$ cat config.mk
export PLATFORM = ihp-sg13g2
export DESIGN_NAME = pc_gen_btb
export DESIGN_NICKNAME = d
export VERILOG_FILES = /design/src/rtl/pc_gen_btb.sv
export SDC_FILE = /design/constraint.sdc
export NUM_CORES = 1
export LEC_CHECK = 0
export BUFFER_PORTS_ARGS = -buffer_cell sg13g2_buf_4
export CAP_MARGIN = 10
export CORE_UTILIZATION = 50
export DETAILED_ROUTE_END_ITERATION = 16
export MAX_ROUTING_LAYER = Metal4
export PLACE_DENSITY = 0.69
export SKIP_LAST_GASP = 1
export SYNTH_ARGS = -nofsm -noshare
export SYNTH_HDL_FRONTEND = slang
export SYNTH_SLANG_ARGS = --single-unit
$ cat constraint.sdc
create_clock -name clk -period 2.6 [get_ports clk]
set_input_delay 0.52 -clock clk [delete_from_list [all_inputs] [get_ports clk]]
set_output_delay 0.52 -clock clk [all_outputs]
set_load 0.03 [all_outputs]
$ cat src/rtl/pc_gen_btb.sv
// Fetch-stage PC generator with a direct-mapped branch target buffer.
// Each BTB entry carries a 2-bit saturating counter; lookup is combinational on PCF.
module pc_gen_btb #(
  parameter int              XLEN         = 32,
  parameter logic [XLEN-1:0] RESET_VECTOR = '0,
  parameter int              BTB_ENTRIES  = 16
) (
  input  logic            clk,
  input  logic            rst,
  input  logic            StallF,
  input  logic            RedirectE,
  input  logic [XLEN-1:0] RedirectPCE,
  input  logic            BrUpdE,
  input  logic [XLEN-1:0] BrPCE,
  input  logic            BrTakenE,
  input  logic [XLEN-1:0] BrTargetE,
  input  logic            FlushBTB,
  output logic [XLEN-1:0] PCF,
  output logic [XLEN-1:0] PCPlus4F,
  output logic            PredTakenF,
  output logic [XLEN-1:0] PredTargetF
);

  localparam int IDX  = $clog2(BTB_ENTRIES);
  localparam int TAGW = XLEN - IDX - 2;

  logic [XLEN-1:0]                  pc_reg, pc_next;
  logic [BTB_ENTRIES-1:0]           valid_reg, valid_next;
  logic [BTB_ENTRIES-1:0][1:0]      ctr_reg, ctr_next;
  logic [TAGW-1:0]                  tag_mem    [BTB_ENTRIES];
  logic [XLEN-1:0]                  target_mem [BTB_ENTRIES];

  // Lookup on the current fetch PC; sees pre-edge BTB contents only.
  logic [IDX-1:0]  lk_idx;
  logic [TAGW-1:0] lk_tag;
  logic            lk_hit;

  assign lk_idx      = pc_reg[IDX+1:2];
  assign lk_tag      = pc_reg[XLEN-1:IDX+2];
  assign lk_hit      = valid_reg[lk_idx] && (tag_mem[lk_idx] == lk_tag);
  assign PredTakenF  = lk_hit && ctr_reg[lk_idx][1];
  assign PredTargetF = PredTakenF ? target_mem[lk_idx] : '0;
  assign PCF         = pc_reg;
  assign PCPlus4F    = pc_reg + XLEN'(4);

  // Training port from the execute stage.
  logic [IDX-1:0]  upd_idx;
  logic [TAGW-1:0] upd_tag;
  logic            upd_hit;
  logic            upd_en;
  logic            wr_en;
  logic [1:0]      upd_ctr;
  logic [1:0]      ctr_inc;
  logic [1:0]      ctr_dec;

  assign upd_idx = BrPCE[IDX+1:2];
  assign upd_tag = BrPCE[XLEN-1:IDX+2];
  assign upd_hit = valid_reg[upd_idx] && (tag_mem[upd_idx] == upd_tag);
  assign upd_en  = BrUpdE && !FlushBTB;
  assign wr_en   = upd_en && BrTakenE && !rst;
  assign upd_ctr = ctr_reg[upd_idx];
  assign ctr_inc = (upd_ctr == 2'b11) ? 2'b11 : upd_ctr + 2'b01;
  assign ctr_dec = (upd_ctr == 2'b00) ? 2'b00 : upd_ctr - 2'b01;

  generate
    for (genvar gi = 0; gi < BTB_ENTRIES; gi++) begin : g_entry
      logic entry_sel;
      assign entry_sel = upd_en && (upd_idx == IDX'(gi));
      // A taken outcome always leaves the entry valid, whether it hit or allocated.
      assign valid_next[gi] = FlushBTB ? 1'b0 :
                              (entry_sel && BrTakenE) ? 1'b1 : valid_reg[gi];
      assign ctr_next[gi]   = !entry_sel ? ctr_reg[gi] :
                              upd_hit    ? (BrTakenE ? ctr_inc : ctr_dec) :
                              BrTakenE   ? 2'b10 : ctr_reg[gi];
    end
  endgenerate

  always_comb begin
    pc_next = PCPlus4F;
    if (RedirectE)       pc_next = RedirectPCE;
    else if (StallF)     pc_next = pc_reg;
    else if (PredTakenF) pc_next = PredTargetF;
  end

  always_ff @(posedge clk) begin
    if (rst) begin
      pc_reg    <= RESET_VECTOR;
      valid_reg <= '0;
      ctr_reg   <= '0;
    end else begin
      pc_reg    <= pc_next;
      valid_reg <= valid_next;
      ctr_reg   <= ctr_next;
    end
  end

  // Tag and target need no reset: a cleared valid bit masks them.
  always_ff @(posedge clk) begin
    if (wr_en) begin
      tag_mem[upd_idx]    <= upd_tag;
      target_mem[upd_idx] <= BrTargetE;
    end
  end

endmodule

* Word level (Yosys, flattened, before mapping)
Memories as Yosys holds them, arrays and structs flattened. A register that Yosys moved wholly into a read port is not among the register bits. Index checks and enable logic that the tools add are counted.
Word-level totals: output and inout bits 97, flip-flop bits (word level) 80, memories 2, bits in writable memories 928, input port bits 103, word-level logic and storage cells 142
Cells by class: eq/ne operators 19, add/subtract/negate cells 3, muxes and demuxes 23, order comparisons 2, reduce and logical (&&, ||, !) cells 60
Memories:
- target_mem | depth 16, bits a word 32, read ports 1, clocked after memory_dff 1, wr ports 1, line 31 | logic [XLEN-1:0] target_mem [BTB_ENTRIES];
- tag_mem | depth 16, bits a word 26, read ports 2, clocked after memory_dff 1, wr ports 1, line 30 | logic [TAGW-1:0] tag_mem [BTB_ENTRIES];
Operator list (count):
- 32-bit 2-to-1 mux | 4
- 26-bit == test | 2
- 1-bit logical AND | 38
- 32-bit by 3-bit adder with 32-bit output (second input constant) | 1
- 4-bit == test (second input constant) | 8
- 2-bit AND reduction | 16
- 2-bit binary-select mux with 4-bit select | 2
- 4-bit by 3-bit == test with 1-bit output (second input constant) | 4
- 4-bit 2-to-1 mux | 4
- 2-bit 2-to-1 mux | 7
- 4-bit by 5-bit < comparator with 1-bit output (second input constant) | 2
- 1-bit binary-select mux with 4-bit select | 2
- 4-bit by 2-bit == test with 1-bit output (second input constant) | 2
- 4-bit by 1-bit == test with 1-bit output (second input constant) | 1
- 4-bit zero test | 1
- 1-bit 2-to-1 mux | 4
- 2-bit by 1-bit adder with 2-bit output (second input constant) | 1
- 2-bit == test (second input constant) | 1
- 1-bit zero test | 2
- 2-bit zero test | 1
- 2-bit by 1-bit != test with 1-bit output (second input constant) | 1
- 2-bit nonzero test | 1
- 2-bit OR reduction | 1
- 2-bit by 1-bit subtractor with 2-bit output (second input constant) | 1

* Depth between registers and ports, before layout
depth in word-level cells 10, mapped depth 16, mapped depth without buffers 9

* Worst setup path before layout
Ideal clock, no wire load.
path kind flip-flop to output port, start point register (tool-made name), end point output port PredTargetF[22], required time 2.080 ns, path buffers 5, slack 0.215 ns, stages on the path, launching flop included 15, arrival time 1.865 ns, path through dfrbpq_1 -> buf_16 -> buf_16 -> buf_16 -> mux2_1 -> mux4_1 -> mux2_1 -> xnor2_1 -> nand4_1 -> or2_1 -> nor4_2 -> and2_1 -> buf_8 -> buf_8 -> and2_1
RTL lines:
- end: declaration | line 21 | output logic [XLEN-1:0] PredTargetF

==> summary.md <==
| Metric | Value |
|---|---|
| Worst-Skew Late Latency | around 420 ps |
| TritonCTS clock tree | done |
| Worst-Margin Slew | ~570 ps |
| CP arrival | between 2000 and 3000 ps |
| Reg with most FFs | target_mem |
| Core Region | just under 200000 um2 |
| Count leader, synth | mux2_1 |
| Via-to-Cell Ratio | around 6.4 |
| Crit. End Element | output port |
| Post-DRT Antenna Nets | 0 |
| Final Skew | 15.1 ps |
| DRT iter0 DRCs | 2086 |
| FF+latch count, synth | roughly 1k |
| Layout Nets | a little under 6k |
| Layout Cell Area excl Fill | 121000 um2 |
| WL Metal3 | ~100000 um |
| Share of layout cells above drive strength 1 | 0.142 |
| NetSw | about 7.6 mW |
| Largest net degree at the start of global routing | 17 |
| Setup CP Type | flop to output port |
| Pre-Repair DR Iteration Count | 4 |
| P_leak | 5520 nW |
| Top FF cell, synth | dfrbpq_1 |
| Failing checks | max-fanout violations, negative setup slack |
| Max-fanout violation count | 1 |
| Synth Cell Area | roughly 98000 um2 |
| Final critical-path share of the clock period | 1.25 |
| Clock sink count | between 1k and 1.5k |
| Gr usage total | 0.173 |
| Worst-path clk slew | ~20 ps |
| Io pins | 200 |
| Clock tree buffer depth | 4 |
| DRC viols | 0 |
| Metal4 wire length | 7300 um |
| Grt ovf | 0 |
| Top flop regs | target_mem: 512 flops, tag_mem: 416 flops |
| Hold_ws | 299 ps |
| Final setup fails | 37 |
| Placed Cells | about 5.4k |
| Simple-gate share of the synthesized area | 0.0538 |
| Die Y | about 480 um |
| Cts bufs inserted | between 150 and 200 |
| Number of flip-flops in the largest register | 512 |
| Fmax | roughly 0.31 GHz |
| Most frequent cells after synthesis | mux2_1 (1074), dfrbpq_1 (1012), mux4_1 (357), buf_1 (263), buf_2 (103) |
| Top routing layer in use | Metal4 |
| Ranking of synthesized cells by area | dfrbpq_1 (51%), mux2_1 (20%), mux4_1 (14%), buf_1 (2.0%), buf_8 (1.4%) |
| Switching part of the total | 0.177 |
| Tap cells | 0 |
| Main combinational cell family by area after synthesis | multiplexers |
| Drt wl/cell | between 30 and 40 um |
| Post-DP Area | 112000 um2 |
| Status | finished with violations |
| First-pass GRT wire length | 322000 um |
| Starting density of the core | 0.505 |
| RePlAce Congestion | 0.665 |
| Area grow syn2layout | 23.9% |
| H-tree Lvls | 5 |
| XOR/XNOR Fraction of Synth Area | 0.0126 |
| Hold Crit Class | flop to flop |
| Unrepaired setup endpoints after global routing | yes |
| Minimum clock period | 3250 ps |
| Top cell type by total area after synthesis | dfrbpq_1 |
| Worst-path maximum fanout | 8 |
| Fin. Hold Viols | 0 |
| Sequential element share of the synthesized area | 0.507 |
| Clock root buffer | buf_16 |
| Fin cells | approximately 5.7k |
| DRT Metal2 WL | 116000 um |
| Syn avg cell area | between 20 and 30 um2 |
| Chip Width | between 400 and 500 um |
| Max IR drop VDD | 9.80 mV |
| Flop2flop setup slack | 50 ps |
| Syn. warnings | 1 |
| Final worst setup slack | -651 ps |
| Distinct cell type count of the synthesized netlist | 39 |
| Mapped Cells | approximately 4k |
| Relative slew slack | 0.773 |
| DP HPWL | about 170000 um |
| Max-slew violation count | 0 |
| CP Launch Type | flop |
| Port Buf Inserts | between 150 and 200 |
| DIE AREA | about 230000 um2 |
| Total Wirelength | ~220000 um |
| Max Cap Viol | 0 |
| Diodes inserted | 0 |
| Site Rows | 116 |
| Mux contribution to synthesized area | 0.339 |
| Sequential Power Share | 0.540 |
| CP required | 2080 ps |
| Vias in the first global route | about 38k |
| PD cells | ~360 nW/um2 |
| Initial antenna violation count | 3 |
| Via Count | roughly 36k |
| Pint | approximately 36 mW |
| Clock Power Share | 0.344 |
| Comb pwr share | 0.116 |
| Synth top area share | 0.507 |
| Post-synthesis compound-gate area fraction | 0.0276 |
final cells by class:
class / count / area [um2]
clock buffer: 177 / 8030
multi-input combinational: 2332 / 42400
timing repair buffer: 1066 / 13400
tie: 1012 / 7340
fill: 8820 / 72600
sequential: 1012 / 49600
clock inverter: 1 / 10.9
inverter: 61 / 341
final timing paths:
check,from,end,depth (start not counted)
setup reg to reg,flop,PCF[19],17
setup / recovery,flop,PredTargetF[31],15
hold / removal,valid_reg[0],valid_reg[0],2
hold reg to reg,valid_reg[0],valid_reg[0],2
through the flow:
stage	util	power [mW]	setup TNS [ps]	setup slack, ps
2_1_floorplan	-	26.7	0	215
3_3_place_gp	0.577	28.3	-21780	-362
3_5_place_dp	0.577	28.3	-23540	-378
4_1_cts	0.623	43.1	-22150	-688
5_1_grt	0.625	44.2	-29110	-875
6_report	0.625	43.2	-19860	-651
cell usage in the layout (no fill, tap or decap), types with 46 or more instances in the layout:
| cell type | synthesis | routed |
|---|---|---|
| a21oi_1 | 97 | 96 |
| a221oi_1 | 46 | 46 |
| and2_1 | 85 | 78 |
| buf_1 | 263 | 491 |
| buf_16 | 15 | 200 |
| buf_2 | 103 | 146 |
| buf_4 | 44 | 236 |
| buf_8 | 57 | 170 |
| dfrbpq_1 | 1012 | 1007 |
| inv_1 | 58 | 58 |
| mux2_1 | 1074 | 1065 |
| mux4_1 | 357 | 357 |
| nand2_1 | 81 | 76 |
| nand3_1 | 49 | 49 |
| nand4_1 | 58 | 58 |
| nor2_1 | 89 | 88 |
| o21ai_1 | 86 | 86 |
| tiehi | 1 | 1012 |
| xnor2_1 | 70 | 70 |
layer usage:
layer,GRT usage,vias up
Metal5,-,-
Metal4,0.00428,0
Metal3,0.205,867
Metal2,0.300,17200
Metal1,-,18100
power groups by stage:
stage               logic [mW]  clock network [mW]  registers [mW]
floorplan                 3.52                   0            23.2
global route              5.30                15.5            23.4
detailed placement        4.86                   0            23.5
finish                    5.00                14.8            23.3
global placement          4.83                   0            23.4
CTS                       4.93                14.9            23.3
logic make-up (layout without fill, tap and decap cells):
kind of cell              Yosys count  count (layout)
and+or+nand+nor                   553             553
DFF                              1012            1012
AOI/OAI and AO/OA                 263             263
other                               1            1012
buffers and inverters             543            1305
muxes                            1431            1431
xor gates and xnor gates           85              85
critical path, stage by stage (launching register included):
cell and delay [ps]:
dfrbpq_1 220, buf_8 130, buf_2 180, buf_1 170
mux2_1 210, xnor2_1 110, mux4_1 200, nand4_1 120
a22oi_1 190, and3_2 190, and2_2 140, buf_16 100
buf_1 90, buf_8 80, and2_1 100, buf_8 90
what timing repair did:
item,4_1_cts,5_1_grt
hold buffers,0,0
setup buffers,33,20
gates cloned,0,0
endpoints found under the setup margin,57,59
resized for setup,87,44
pin swaps,20,18
(Power assumes the default switching activity.)
